==> src/rtl/serial_write_controller_pkg.sv <==
// ============================================================================
// Module   : serial_write_controller_pkg
// Purpose  : Shared memory geometry and write-FSM state encoding.
// Revision : 1.0
// ============================================================================
`default_nettype none

package serial_write_controller_pkg;

    // Geometry shared with the program-counter read path.
    localparam int c_DEPTH_DEFAULT      = 20480;
    localparam int c_ADDR_WIDTH_DEFAULT = 15;
    localparam int c_DATA_WIDTH_DEFAULT = 8;

    typedef enum logic [1:0] {
        ST_IDLE  = 2'd0,
        ST_SHIFT = 2'd1,
        ST_WRITE = 2'd2
    } state_t;

endpackage : serial_write_controller_pkg

`default_nettype wire

==> src/rtl/serial_write_controller_addr_counter.sv <==
// ============================================================================
// Module   : write_addr_counter
// Purpose  : Write address counter wrapping at DEPTH-1 with sticky wrap flag.
// Revision : 1.0
// ============================================================================
`default_nettype none

import serial_write_controller_pkg::*;

module write_addr_counter #(
    parameter int DEPTH      = c_DEPTH_DEFAULT,
    parameter int ADDR_WIDTH = c_ADDR_WIDTH_DEFAULT
) (
    input  logic                  clk,
    input  logic                  rst_n,
    input  logic                  i_clear,
    input  logic                  i_inc,
    output logic [ADDR_WIDTH-1:0] o_addr,
    output logic                  o_wrapped
);

    localparam logic [ADDR_WIDTH-1:0] c_LAST = ADDR_WIDTH'(DEPTH - 1);

    logic [ADDR_WIDTH-1:0] r_addr;
    logic                  r_wrapped;

    // Clear wins over increment so a clear during a write suppresses the bump.
    always_ff @(posedge clk or negedge rst_n) begin
        if (!rst_n) begin
            r_addr    <= '0;
            r_wrapped <= 1'b0;
        end else if (i_clear) begin
            r_addr    <= '0;
            r_wrapped <= 1'b0;
        end else if (i_inc) begin
            if (r_addr == c_LAST) begin
                r_addr    <= '0;
                r_wrapped <= 1'b1;
            end else begin
                r_addr <= r_addr + 1'b1;
            end
        end
    end

    assign o_addr    = r_addr;
    assign o_wrapped = r_wrapped;

endmodule : write_addr_counter

`default_nettype wire

==> src/rtl/serial_write_controller.sv <==
// ============================================================================
// Module   : serial_write_controller
// Purpose  : Deserializes strobed serial bits into words written to sample memory.
// Revision : 1.0
// ============================================================================
`default_nettype none

import serial_write_controller_pkg::*;

module serial_write_controller #(
    parameter int DEPTH      = c_DEPTH_DEFAULT,
    parameter int ADDR_WIDTH = c_ADDR_WIDTH_DEFAULT,
    parameter int DATA_WIDTH = c_DATA_WIDTH_DEFAULT
) (
    input  logic                  clk,
    input  logic                  rst_n,
    input  logic                  sclkPosEdge,
    input  logic                  wrEn,
    input  logic                  serialIn,
    input  logic                  addrClear,
    output logic                  memWe,
    output logic [ADDR_WIDTH-1:0] memAddr,
    output logic [DATA_WIDTH-1:0] memData,
    output logic                  wrapped
);

    localparam int                  c_CNT_W    = (DATA_WIDTH > 2) ? $clog2(DATA_WIDTH) : 1;
    localparam logic [c_CNT_W-1:0]  c_LAST_BIT = c_CNT_W'(DATA_WIDTH - 1);

    state_t                r_state;
    state_t                w_state_nxt;
    logic [c_CNT_W-1:0]    r_cnt;
    logic [c_CNT_W-1:0]    w_cnt_nxt;
    logic [DATA_WIDTH-1:0] r_shift;
    logic [DATA_WIDTH-1:0] w_shift_nxt;
    logic [DATA_WIDTH-1:0] r_data;
    logic [DATA_WIDTH-1:0] w_data_nxt;
    logic [DATA_WIDTH-1:0] w_shifted;

    assign w_shifted = {r_shift[DATA_WIDTH-2:0], serialIn};

    always_ff @(posedge clk or negedge rst_n) begin
        if (!rst_n) begin
            r_state <= ST_IDLE;
            r_cnt   <= '0;
            r_shift <= '0;
            r_data  <= '0;
        end else begin
            r_state <= w_state_nxt;
            r_cnt   <= w_cnt_nxt;
            r_shift <= w_shift_nxt;
            r_data  <= w_data_nxt;
        end
    end

    // The bit counter is zero in IDLE and WRITE, so the same accept path
    // takes bit 0 of a new word in those states without losing a strobe.
    always_comb begin
        w_state_nxt = r_state;
        w_cnt_nxt   = r_cnt;
        w_shift_nxt = r_shift;
        w_data_nxt  = r_data;

        case (r_state)
            ST_IDLE:  w_state_nxt = wrEn ? ST_SHIFT : ST_IDLE;
            ST_SHIFT: w_state_nxt = wrEn ? ST_SHIFT : ST_IDLE;
            ST_WRITE: w_state_nxt = wrEn ? ST_SHIFT : ST_IDLE;
            default:  w_state_nxt = ST_IDLE;
        endcase

        if (!wrEn || addrClear) begin
            w_cnt_nxt   = '0;
            w_shift_nxt = '0;
        end else if (sclkPosEdge) begin
            w_shift_nxt = w_shifted;
            if (r_cnt == c_LAST_BIT) begin
                w_cnt_nxt   = '0;
                w_data_nxt  = w_shifted;
                w_state_nxt = ST_WRITE;
            end else begin
                w_cnt_nxt = r_cnt + 1'b1;
            end
        end
    end

    write_addr_counter #(
        .DEPTH      (DEPTH),
        .ADDR_WIDTH (ADDR_WIDTH)
    ) u_addr_counter (
        .clk       (clk),
        .rst_n     (rst_n),
        .i_clear   (addrClear),
        .i_inc     (r_state == ST_WRITE),
        .o_addr    (memAddr),
        .o_wrapped (wrapped)
    );

    assign memWe   = (r_state == ST_WRITE);
    assign memData = r_data;

endmodule : serial_write_controller

`default_nettype wire
==> config.mk <==
export PLATFORM = ihp-sg13g2
export DESIGN_NAME = serial_write_controller
export DESIGN_NICKNAME = d
export VERILOG_FILES = /design/src/rtl/serial_write_controller_pkg.sv /design/src/rtl/serial_write_controller_addr_counter.sv /design/src/rtl/serial_write_controller.sv
export SDC_FILE = /design/constraint.sdc
export NUM_CORES = 1
export LEC_CHECK = 0
export ABC_AREA = 1
export BUFFER_PORTS_ARGS = -buffer_cell sg13g2_buf_2
export CAP_MARGIN = 40
export CELL_PAD_IN_SITES_DETAIL_PLACEMENT = 1
export CELL_PAD_IN_SITES_GLOBAL_PLACEMENT = 1
export CORE_MARGIN = 20
export CORE_UTILIZATION = 40
export DETAILED_ROUTE_END_ITERATION = 7
export PLACE_DENSITY_LB_ADDON = 0.1
export SLEW_MARGIN = 20
export SYNTH_ARGS = -nofsm -noshare
export SYNTH_HDL_FRONTEND = slang
export SYNTH_SLANG_ARGS = --single-unit
==> constraint.sdc <==
create_clock -name clk -period 2.35 [get_ports clk]
set_clock_uncertainty 0.2 [all_clocks]
set_input_delay 0.1175 -clock clk [delete_from_list [all_inputs] [get_ports clk]]
set_output_delay 0.1175 -clock clk [all_outputs]
set_load 0.01 [all_outputs]
==> impl_metrics.sql, run 1 <==
INSERT INTO impl_metrics (metric_group, metric, value, unit) VALUES
('run_status', 'run_status', 'finished clean', ''),
('timing', 'max_transition_margin', '0.904', ''),
('timing', 'setup_tns_after_final_layout', '0', 'ns'),
('floorplan', 'die_area', '0.0157', 'mm2'),
('placement', 'place_area', '0.00322', 'mm2'),
('clocking', 'cts_max_path_buffers', '2', ''),
('cells_and_area', 'fillerInstances', '466', ''),
('cells_and_area', 'layout-area-overhead-vs-synth', '18.0', '%'),
('clocking', 'h-tree-depth', '3', ''),
('placement', 'numPortBuffers', '30', ''),
('floorplan', 'tap_cells', '0', ''),
('floorplan', 'die_w', '125', 'um'),
('drt', 'vias', '1311', ''),
('drt', 'post_drt_wl_per_cell', '23.3', 'um'),
('timing', 'grt_setup_unrepaired', 'no', ''),
('pwr', 'power.density', '336', 'mW/mm2'),
('timing', 'final-hold-violation-count', '0', ''),
('synthesis', 'mappedNetlistArea', '0.00292', 'mm2'),
('cells_and_area', 'drive_gt1_frac', '0.199', ''),
('critical_path', 'worstSetupStartpointType', 'input port', ''),
('synthesis', 'synth_most_common_cell', 'dfrbpq_1', ''),
('timing', 'slew_violations', '0', ''),
('synthesis', 'synth_flop_cell', 'dfrbpq_1', ''),
('floorplan', 'design.portCount', '31', ''),
('synthesis', 'ys_top_cells_by_area', 'dfrbpq_1, nand2_1, o21ai_1', ''),
('run', 'drv_cap', '0', ''),
('global_routing', 'grt_util_all_layers', '0.0520', ''),
('placement', 'pre_cts_slack', '1.03', 'ns'),
('floorplan', 'initial_core_util', '0.432', ''),
('timing', 'tightest_slew', '0.240', 'ns'),
('synthesis', 'synth_top_cells_by_count', 'dfrbpq_1, nand2_1, inv_1', ''),
('global_routing', 'vias_in_the_first_global_route', '1458', ''),
('synthesis', 'synth.yosys.warnings', '1', ''),
('timing', 'period_share', '0.579', ''),
('pwr', 'power.static_leakage', '201', 'nW'),
('cells_and_area', 'final-instance-count-excl-fill', '231', ''),
('drt', 'drc', '0', ''),
('clocking', 'number_of_buffers_inserted_during_clock_tree_synthesis', '9', ''),
('synthesis', 'net_count_synth', '184', ''),
('timing', 'final_period_minus_worst_setup_slack', '1.36', 'ns'),
('critical_path', 'cp_data_arrival_time', '1.25', 'ns'),
('critical_path', 'cp_data_required_time', '2.24', 'ns'),
('synthesis', 'yosys_register_bits', '36', ''),
('drt', 'detail_route.iter0.violations', '25', ''),
('drt', 'vias_per_cell', '5.68', ''),
('synthesis', 'synth-seq-area-share', '0.605', ''),
('global_routing', 'grt_pass1_wl', '9.01', 'mm'),
('timing', 'max_fanout_violation_count', '0', ''),
('drt', 'antenna_violating_nets_post_route', '0', ''),
('synthesis', 'netlist-cell-type-count', '20', ''),
('cells_and_area', 'layout.nets', '235', ''),
('hold_path', 'hp-class', 'input port to async pin', ''),
('placement', 'gp_congestion', '0.489', ''),
('synthesis', 'synth_cells', '178', ''),
('cells_and_area', 'antenna_cells_inserted', '0', ''),
('pwr', 'irDropWorstVdd', '0.00200', 'V'),
('critical_path', 'timing.critical_path.to_type', 'register', ''),
('clocking', 'clock-sinks', '36', ''),
('drt', 'drt_pass1_iterations', '4', ''),
('timing', 'setup_ws', '0.990', 'ns'),
('global_routing', 'overflow', '0', ''),
('placement', 'detailed_place_hpwl', '4.17', 'mm'),
('critical_path', 'critical_path.max_fanout', '8', ''),
('critical_path', 'setup.worst_path.class', 'input port to register', ''),
('clocking', 'cts_root_buf', 'buf_4', ''),
('placement', 'post-place-cells', '214', ''),
('global_routing', 'grt_max_degree', '9', ''),
('cells_and_area', 'finish.instance_area', '0.00344', 'mm2'),
('floorplan', 'floorplan.die.height', '125', 'um'),
('floorplan', 'core_area', '0.00674', 'mm2'),
('clocking', 'cts.reportedPaths.clkPinSlew', '0.04', 'ns'),
('synthesis', 'syn_area_per_cell', '16.4', 'um2'),
('synthesis', 'synth.largest_area_cell', 'dfrbpq_1', ''),
('drt', 'detail_route.wirelength', '5.39', 'mm'),
('clocking', 'tritoncts', 'done', ''),
('cells_and_area', 'ff_latch_area', '0.00176', 'mm2'),
('clocking', 'cts_post_setup_buffers_inserted', '0', ''),
('floorplan', 'placementRows', '21', ''),
('synthesis', 'top_cell_type_s_share_of_synthesized_area', '0.605', ''),
('timing', 'finalSetupViolations', '0', ''),
('cells_and_area', 'multiInputGateArea', '974', 'um2'),
('clocking', 'clkLatencyLatePin', '0.22', 'ns'),
('timing', 'max_clock_freq', '735', 'MHz'),
('global_routing', 'grt_antenna_before_repair', '0', '');
-- report_power, final --
group          internal, mW  switching (mW)  total, mW
combinational        0.0136          0.0215     0.0352
sequential            0.835         0.00238      0.837
clock                 0.145           0.138      0.284
-- critical path: stages --
cell           delay [ns]
dlygate4sd3_1        0.36
buf_2                0.10
nor2_1               0.09
nand2_1              0.10
nor2_2               0.13
inv_1                0.10
buf_1                0.16
o21ai_1              0.10
-- layout by cell type, fill, tap and decap left out --
cell,instances
buf_2,30
nor3_1,14
and2_1,3
a221oi_1,1
nor2b_1,4
nand3_1,7
o21ai_1,20
nor2_2,4
nand2_1,27
nor2b_2,2
inv_1,28
nand2b_1,1
buf_4,9
dlygate4sd3_1,4
dfrbpq_1,36
nand4_1,2
buf_1,10
xor2_1,1
a21oi_1,4
inv_4,1
mux2_1,1
nor2_1,22
-- state kept, by name, summed over array words and instances (netlist names) --
register and flops:
u_addr_counter.o_wrapped 1, memData 8, r_state 2, u_addr_counter.o_addr 15
r_cnt 3, r_shift 7
-- final timing paths --
kind | cells past startpoint | to | slack (ns) | from
max in group asynchronous | 3 | u_addr_counter.o_addr[2] | 1.54 | rst_n
min | 2 | r_shift[4] | 0.08 | rst_n
min reg2reg | 1 | r_state[0] | 0.08 | r_state[1]
max reg2reg | 7 | u_addr_counter.o_addr[9] | 1.02 | u_addr_counter.o_addr[0]
min in group clk | 1 | r_state[0] | 0.08 | r_state[1]
max | 8 | memData[5] | 0.99 | addrClear
-- metal layers --
layer	vias up	track usage	wire, um
Metal1	708	-	-
Metal2	597	0.139	3040
Metal3	6	0.0773	2320
Metal4	0	0	23
Metal5	-	0	0
-- repair_timing --
item / CTS / global route
endpoints found under the hold margin: 8 / 0
gates resized for setup: 0 / 0
hold buffers: 4 / 0
-- kinds of logic after synthesis --
kind of cell,Yosys count,synth area share
compound gates,25,0.0797
simple gates,86,0.243
buf+inv,29,0.0610
xor+xnor,1,0.00498
mux,1,0.00622
flops,36,0.605
-- metrics by stage --
| stage | total power [mW] | hold WS, ns | utilization |
|---|---|---|---|
| floorplan | 0.858 | 0.0131 | - |
| global placement | 0.878 | 0.0715 | 0.478 |
| detailed placement | 0.879 | 0.0762 | 0.478 |
| CTS | 1.17 | 0.0846 | 0.510 |
| global route | 1.20 | 0.0899 | 0.510 |
| finish | 1.16 | 0.0831 | 0.510 |
-- area by class of cell --
type                    instances  share of cell area
flip-flops and latches         36               0.512
multi-input cells             113               0.283
repair buffers                 44               0.119
inverters                      25              0.0411
clock buffers                   9              0.0380
clock inverters                 4             0.00633
No activity file was read; power rests on OpenSTA's default activity.
==> run 2, diff against run 1 <==
Settings changed: ABC_AREA 1 to 0.
Clock period 2.35 ns to 1.2 ns, I/O delays scaled along.
==> run 2 against run 1 <==
Effect of this change:
- the run now ends with negative hold slack unresolved
- first-iteration DRC count grew to 2.6 times the previous value
- global-route usage hardly changed
- die area is 1.6% higher
- routed wire length is 3.7% higher
- total power is 99% higher
- clock power is 110% higher
- sequential power is 95% higher
- synthesized cell count is 12% lower
- critical endpoint is now u_addr_counter.o_addr[12]
- largest cell class unchanged
- highest routed layer is now Metal3
==> impl_metrics.sql, run 2 <==
INSERT INTO impl_metrics (metric_group, metric, value, unit) VALUES
('run_status', 'run_status', 'complete, but fails checks', ''),
('run_status', 'violations', 'negative hold slack', ''),
('run', 'drv_cap', '0', ''),
('critical_path', 'worstSetupPathDepth', '6', ''),
('synthesis', 'ys_top_cells_by_area', 'dfrbpq_1, mux2_1, nor2_1', ''),
('floorplan', 'die_area', '0.0160', 'mm2'),
('synthesis', 'synth-seq-area-share', '0.591', ''),
('global_routing', 'grt_pass1_wl', '8.96', 'mm'),
('cells_and_area', 'layout.core_utilization', '0.546', ''),
('clocking', 'h-tree-depth', '3', ''),
('critical_path', 'timing.critical_path.to_type', 'register', ''),
('synthesis', 'synth_flop_cell', 'dfrbpq_1', ''),
('cells_and_area', 'finish.instance_area', '0.00390', 'mm2'),
('clocking', 'tritoncts', 'done', ''),
('clocking', 'cts_max_path_buffers', '2', ''),
('critical_path', 'worst-path-buf-inv', '2', ''),
('critical_path', 'worst_path_largest_cell_delay', '0.20', 'ns'),
('cells_and_area', 'ff_latch_area', '0.00177', 'mm2'),
('placement', 'detailed_place_hpwl', '4.19', 'mm'),
('drt', 'post_drt_wl_per_cell', '23.0', 'um'),
('clocking', 'cts.hold.buffers_added', '11', ''),
('cells_and_area', 'multiInputGateArea', '0.00116', 'mm2'),
('floorplan', 'core_area', '0.00715', 'mm2'),
('clocking', 'clkLatencyLatePin', '0.23', 'ns'),
('critical_path', 'critPathSlowestCell', 'or3_2', ''),
('cells_and_area', 'layout.nets', '244', ''),
('timing', 'max_transition_margin', '0.909', ''),
('critical_path', 'cp_data_required_time', '1.11', 'ns'),
('drt', 'vias_per_cell', '5.21', ''),
('synthesis', 'synth.yosys.warnings', '1', ''),
('cells_and_area', 'max_ffs_per_register', '15', ''),
('timing', 'max_fanout_violation_count', '0', ''),
('placement', 'gp_congestion', '0.481', ''),
('floorplan', 'tap_cells', '0', ''),
('hold_path', 'hp-class', 'input port to register', ''),
('clocking', 'cts.reportedPaths.clkPinSlew', '0.04', 'ns'),
('placement', 'place_area', '0.00348', 'mm2'),
('global_routing', 'vias_in_the_first_global_route', '1446', ''),
('global_routing', 'grt_antenna_before_repair', '0', ''),
('synthesis', 'netlist-cell-type-count', '25', ''),
('critical_path', 'worstSetupStartpointType', 'register', ''),
('hold_path', 'hold_depth', '4', ''),
('synthesis', 'top_cell_type_s_share_of_synthesized_area', '0.591', ''),
('critical_path', 'critical_path.most_common_cell', 'buf_2', ''),
('timing', 'setup_tns_after_final_layout', '0', 'ns'),
('timing', 'setup_ws', '0.0142', 'ns'),
('synthesis', 'synth_cells', '156', ''),
('global_routing', 'grt_max_degree', '9', ''),
('critical_path', 'setup.worst_path.class', 'register to register', ''),
('timing', 'grt_setup_unrepaired', 'yes', ''),
('cells_and_area', 'fillerInstances', '473', ''),
('timing', 'tightest_slew', '0.228', 'ns'),
('timing', 'final_period_minus_worst_setup_slack', '1.19', 'ns'),
('drt', 'detail_route.wirelength', '5.58', 'mm'),
('pwr', 'irDropWorstVdd', '0.00455', 'V'),
('clocking', 'cts_root_buf', 'buf_4', ''),
('critical_path', 'cp_data_arrival_time', '1.10', 'ns'),
('drt', 'drt_pass1_iterations', '4', ''),
('synthesis', 'synth.largest_area_cell', 'dfrbpq_1', ''),
('cells_and_area', 'final-instance-count-excl-fill', '243', ''),
('floorplan', 'design.portCount', '31', ''),
('critical_path', 'r2r_cells', '6', ''),
('pwr', 'post-layout-total-power', '2.30', 'mW'),
('cells_and_area', 'drive_gt1_frac', '0.251', ''),
('synthesis', 'syn_area_per_cell', '19.1', 'um2'),
('drt', 'vias', '1266', ''),
('critical_path', 'crit_family', 'simple AND/OR/NAND/NOR gates', ''),
('clocking', 'number_of_buffers_inserted_during_clock_tree_synthesis', '9', ''),
('pwr', 'power.static_leakage', '200', 'nW'),
('synthesis', 'synth_top_cells_by_count', 'dfrbpq_1, nor2_1, nand2_1', ''),
('critical_path', 'critical_path.cell_chain', 'nand4_1 > buf_2 > or3_2 > buf_2 > o21ai_1 > a21oi_1', ''),
('timing', 'period_share', '0.988', ''),
('timing', 'slew_violations', '0', ''),
('critical_path', 'critical_path.max_fanout', '4', ''),
('floorplan', 'placementRows', '22', ''),
('cells_and_area', 'layout-area-overhead-vs-synth', '30.7', '%'),
('global_routing', 'grt_util_all_layers', '0.0519', ''),
('drt', 'detail_route.iter0.violations', '65', ''),
('timing', 'finalSetupViolations', '0', ''),
('synthesis', 'mappedNetlistArea', '0.00298', 'mm2'),
('drt', 'antenna_violating_nets_post_route', '0', ''),
('timing', 'max_clock_freq', '843', 'MHz'),
('synthesis', 'net_count_synth', '162', ''),
('synthesis', 'synth_most_common_cell', 'dfrbpq_1', ''),
('synthesis', 'yosys_register_bits', '36', ''),
('cells_and_area', 'final_cell_mix', 'buf_2, dfrbpq_1, buf_1, nor2_1, nand2_1', ''),
('floorplan', 'die_w', '126', 'um'),
('cells_and_area', 'final_common_cell', 'buf_2', ''),
('global_routing', 'overflow', '0', ''),
('pwr', 'power.density', '591', 'mW/mm2'),
('timing', 'timing.hold.ws', '-0.0248', 'ns'),
('placement', 'pre_cts_slack', '-0.00299', 'ns'),
('floorplan', 'floorplan.die.height', '126', 'um'),
('cells_and_area', 'antenna_cells_inserted', '0', ''),
('clocking', 'clock-sinks', '36', ''),
('placement', 'post-place-cells', '213', ''),
('floorplan', 'initial_core_util', '0.417', ''),
('timing', 'final-hold-violation-count', '1', ''),
('placement', 'numPortBuffers', '30', ''),
('drt', 'drc', '0', '');
-- run 2: cell count changes in the layout (fill, tap and decap cells not counted), moves of 11 or more --
cell	before	now
buf_1	10	30
inv_1	28	12
mux2_1	1	12
nand2_1	27	14
nor3_1	14	1
o21ai_1	20	3
xnor2_1	0	11
-- run 2: power by group --
group | switching, mW | internal, mW | total, mW
registers | 0.00235 | 1.62 | 1.63
logic | 0.0395 | 0.0395 | 0.0791
clock network | 0.285 | 0.312 | 0.598
-- run 2: cell families after synthesis --
logic type                after synthesis  synth area share
AOI/OAI and AO/OA                      12            0.0383
buffers and inverters                  14            0.0304
muxes                                  12            0.0730
xor gates and xnor gates               12            0.0584
and+or+nand+nor                        70             0.209
DFF                                    36             0.591
-- run 2: final cells by class --
cell class	count	share of cell area
sequential	36	0.455
multi-input combinational	106	0.299
timing repair buffer	77	0.191
clock buffer	12	0.0391
inverter	8	0.0112
clock inverter	4	0.00558
-- run 2: final timing paths --
| path | start | to | slack (ns) |
|---|---|---|---|
| setup / recovery | u_addr_counter.o_addr[5] | u_addr_counter.o_addr[12] | 0.01 |
| hold / removal | sclkPosEdge | r_state[1] | -0.02 |
| setup reg to reg | u_addr_counter.o_addr[5] | u_addr_counter.o_addr[12] | 0.01 |
| hold reg to reg | u_addr_counter.o_wrapped | u_addr_counter.o_wrapped | 0.10 |
| max in group asynchronous | rst_n | memData[6] | 0.25 |
| min in group asynchronous | rst_n | memData[2] | 0.25 |
-- run 2: worst reg2reg max path, stage by stage, from the launching register on --
cell and delay [ns]:
dfrbpq_2 0.19, nand4_1 0.11, buf_2 0.12, or3_2 0.20, buf_2 0.09, o21ai_1 0.09
a21oi_1 0.08
-- run 2: repair_timing --
item                       in CTS  in global routing
setup buffers                   0                  3
pin swaps                       1                  7
setup endpoints to repair       6                 24
resized for setup               3                  7
hold endpoints to repair       28                  2
-- run 2: layer usage --
metal,global-route usage,vias to the layer above,routed length [um]
Metal3,0.0784,0,2380
Metal1,-,717,-
Metal2,0.137,549,3200
Metal4,0,0,0
Metal5,0,-,0
==> run 3, diff against run 2 <==
Settings changed: RECOVER_POWER set to 25.
==> run 3 against run 2 <==
Effect of this change:
- the run still ends with negative hold slack unresolved
- design area decreased by 0.88%
- die area is the same
- total power is 0.16% lower
- global-route usage did not move
- critical path type unchanged
==> impl_metrics.sql, run 3 (synthesized netlist as in run 2, its figures left out) <==
INSERT INTO impl_metrics (metric_group, metric, value, unit) VALUES
('drt', 'drt_pass1_iterations', '4', ''),
('critical_path', 'regToRegSetupSlack', '0.01', 'ns'),
('critical_path', 'cp_data_required_time', '1.11', 'ns'),
('timing', 'grt_setup_unrepaired', 'yes', ''),
('timing', 'period_share', '0.988', ''),
('timing', 'setup_tns_after_final_layout', '0', 'ns'),
('timing', 'max_transition_margin', '0.909', ''),
('cells_and_area', 'drive_gt1_frac', '0.206', ''),
('drt', 'sum_of_metal3_wire_segment_lengths_after_detailed_routing', '2.38', 'mm'),
('placement', 'detailed_place_hpwl', '4.19', 'mm'),
('timing', 'timing.hold.ws', '-0.0254', 'ns'),
('cells_and_area', 'layout-area-overhead-vs-synth', '29.6', '%'),
('pwr', 'power.density', '595', 'mW/mm2'),
('floorplan', 'floorplan.die.height', '126', 'um'),
('critical_path', 'setup.worst_path.class', 'register to register', ''),
('critical_path', 'worstSetupStartpointType', 'register', ''),
('drt', 'vias_per_cell', '5.19', ''),
('drt', 'detail_route.iter0.violations', '76', ''),
('clocking', 'clock-sinks', '36', ''),
('floorplan', 'die_w', '126', 'um'),
('timing', 'slew_violations', '0', ''),
('floorplan', 'design.portCount', '31', ''),
('drt', 'wl_metal4', '0', 'um'),
('drt', 'drt-metal2-wl', '3.21', 'mm'),
('drt', 'antenna_violating_nets_post_route', '0', ''),
('drt', 'detail_route.wirelength', '5.59', 'mm'),
('pwr', 'irDropWorstVdd', '0.00471', 'V'),
('global_routing', 'grt_max_degree', '9', ''),
('cells_and_area', 'layout.nets', '244', ''),
('global_routing', 'grt_antenna_before_repair', '0', ''),
('timing', 'final_period_minus_worst_setup_slack', '1.19', 'ns'),
('critical_path', 'critical_path.max_fanout', '4', ''),
('cells_and_area', 'final_common_cell', 'buf_1', ''),
('global_routing', 'grt_pass1_wl', '8.96', 'mm'),
('drt', 'vias', '1260', ''),
('critical_path', 'timing.critical_path.to_type', 'register', ''),
('cells_and_area', 'max_ffs_per_register', '15', ''),
('floorplan', 'tap_cells', '0', ''),
('timing', 'finalSetupViolations', '0', ''),
('timing', 'max_clock_freq', '843', 'MHz'),
('timing', 'max_fanout_violation_count', '0', ''),
('floorplan', 'core_area', '0.00715', 'mm2'),
('placement', 'gp_congestion', '0.481', ''),
('cells_and_area', 'final_cell_mix', 'buf_1, dfrbpq_1, buf_2, nor2_1, nand2_1', ''),
('clocking', 'h-tree-depth', '3', ''),
('pwr', 'power.static_leakage', '201', 'nW'),
('pwr', 'post-layout-total-power', '2.30', 'mW'),
('cells_and_area', 'antenna_cells_inserted', '0', ''),
('drt', 'post_drt_wl_per_cell', '23.0', 'um'),
('global_routing', 'vias_in_the_first_global_route', '1446', ''),
('global_routing', 'grt_util_all_layers', '0.0519', ''),
('drt', 'drc', '0', ''),
('placement', 'numPortBuffers', '30', ''),
('timing', 'final-hold-violation-count', '1', ''),
('clocking', 'cts_max_path_buffers', '2', ''),
('clocking', 'cts.hold.buffers_added', '11', ''),
('timing', 'tightest_slew', '0.227', 'ns'),
('clocking', 'number_of_buffers_inserted_during_clock_tree_synthesis', '9', ''),
('run', 'drv_cap', '0', ''),
('floorplan', 'die_area', '0.0160', 'mm2'),
('run_status', 'run_status', 'complete, but fails checks', ''),
('clocking', 'clkLatencyLatePin', '0.23', 'ns'),
('hold_path', 'hp-class', 'input port to register', ''),
('clocking', 'cts.reportedPaths.clkPinSlew', '0.04', 'ns'),
('cells_and_area', 'layout.core_utilization', '0.541', ''),
('floorplan', 'placementRows', '22', ''),
('clocking', 'tritoncts', 'done', ''),
('floorplan', 'initial_core_util', '0.417', ''),
('run_status', 'violations', 'negative hold slack', ''),
('clocking', 'cts_root_buf', 'buf_4', ''),
('critical_path', 'cp_data_arrival_time', '1.10', 'ns'),
('global_routing', 'overflow', '0', '');
-- run 3: cell count changes in the layout (fill, tap and decap cells not counted) --
| cell | previous run | this run |
|---|---|---|
| buf_1 | 30 | 41 |
| buf_8 | 1 | 0 |
| buf_2 | 38 | 28 |
-- run 3: path summary, 6_finish.rpt --
kind                                              to                startpoint  cells after the start
max                        u_addr_counter.o_addr[12]  u_addr_counter.o_addr[5]                      6
min                                       r_state[1]               sclkPosEdge                      4
max reg2reg                u_addr_counter.o_addr[12]  u_addr_counter.o_addr[5]                      6
min reg2reg                 u_addr_counter.o_wrapped  u_addr_counter.o_wrapped                      2
max in group asynchronous   u_addr_counter.o_addr[9]                     rst_n                      4
min in group asynchronous                 memData[2]                     rst_n                      2
-- run 3: timing repair --
action                                  CTS  global route
cloned                                    0             0
resized for setup                         3             7
endpoints found under the hold margin    28             2
pin swaps                                 1             7
endpoints found under the setup margin    6            24
setup buffers                             0             3
-- run 3: metrics by stage --
| step | hold slack (ns) | setup WS, ns | cells | instance area (um2) |
|---|---|---|---|---|
| floorplan | -0.0580 | -0.0213 | 156 | 2990 |
| global placement | 0.0343 | 0.0135 | 213 | 3480 |
| detailed placement | 0.0392 | -0.00299 | 213 | 3480 |
| CTS | -0.0818 | 0.00110 | 240 | 3840 |
| global route | -0.0226 | -0.0474 | 243 | 3860 |
| finish | -0.0254 | 0.0142 | 243 | 3860 |
-- run 3: metal layers --
| metal | GRT usage | part of all wire | vias to the layer above |
|---|---|---|---|
| Metal5 | 0 | 0 | - |
| Metal4 | 0 | 0 | 0 |
| Metal3 | 0.0784 | 0.43 | 0 |
| Metal2 | 0.137 | 0.57 | 544 |
| Metal1 | - | - | 716 |
-- run 3: cell type report --
class	instances	area, um2
inverter	8	43.5
clock buffer	12	152
clock inverter	4	21.8
fill	474	3280
multi-input combinational	106	1160
sequential	36	1770
timing repair buffer	77	709
-- run 3: report_power, final --
group	total (mW)	internal [mW]	switching (mW)
logic	0.0757	0.0365	0.0391
clock network	0.598	0.312	0.285
registers	1.63	1.62	0.00236
total	2.30	1.97	0.327
-- run 3: critical path, stage by stage (launching register included) --
cell and delay (ns):
dfrbpq_2 0.19, nand4_1 0.11, buf_2 0.12, or3_2 0.20, buf_2 0.09, o21ai_1 0.09, a21oi_1 0.08
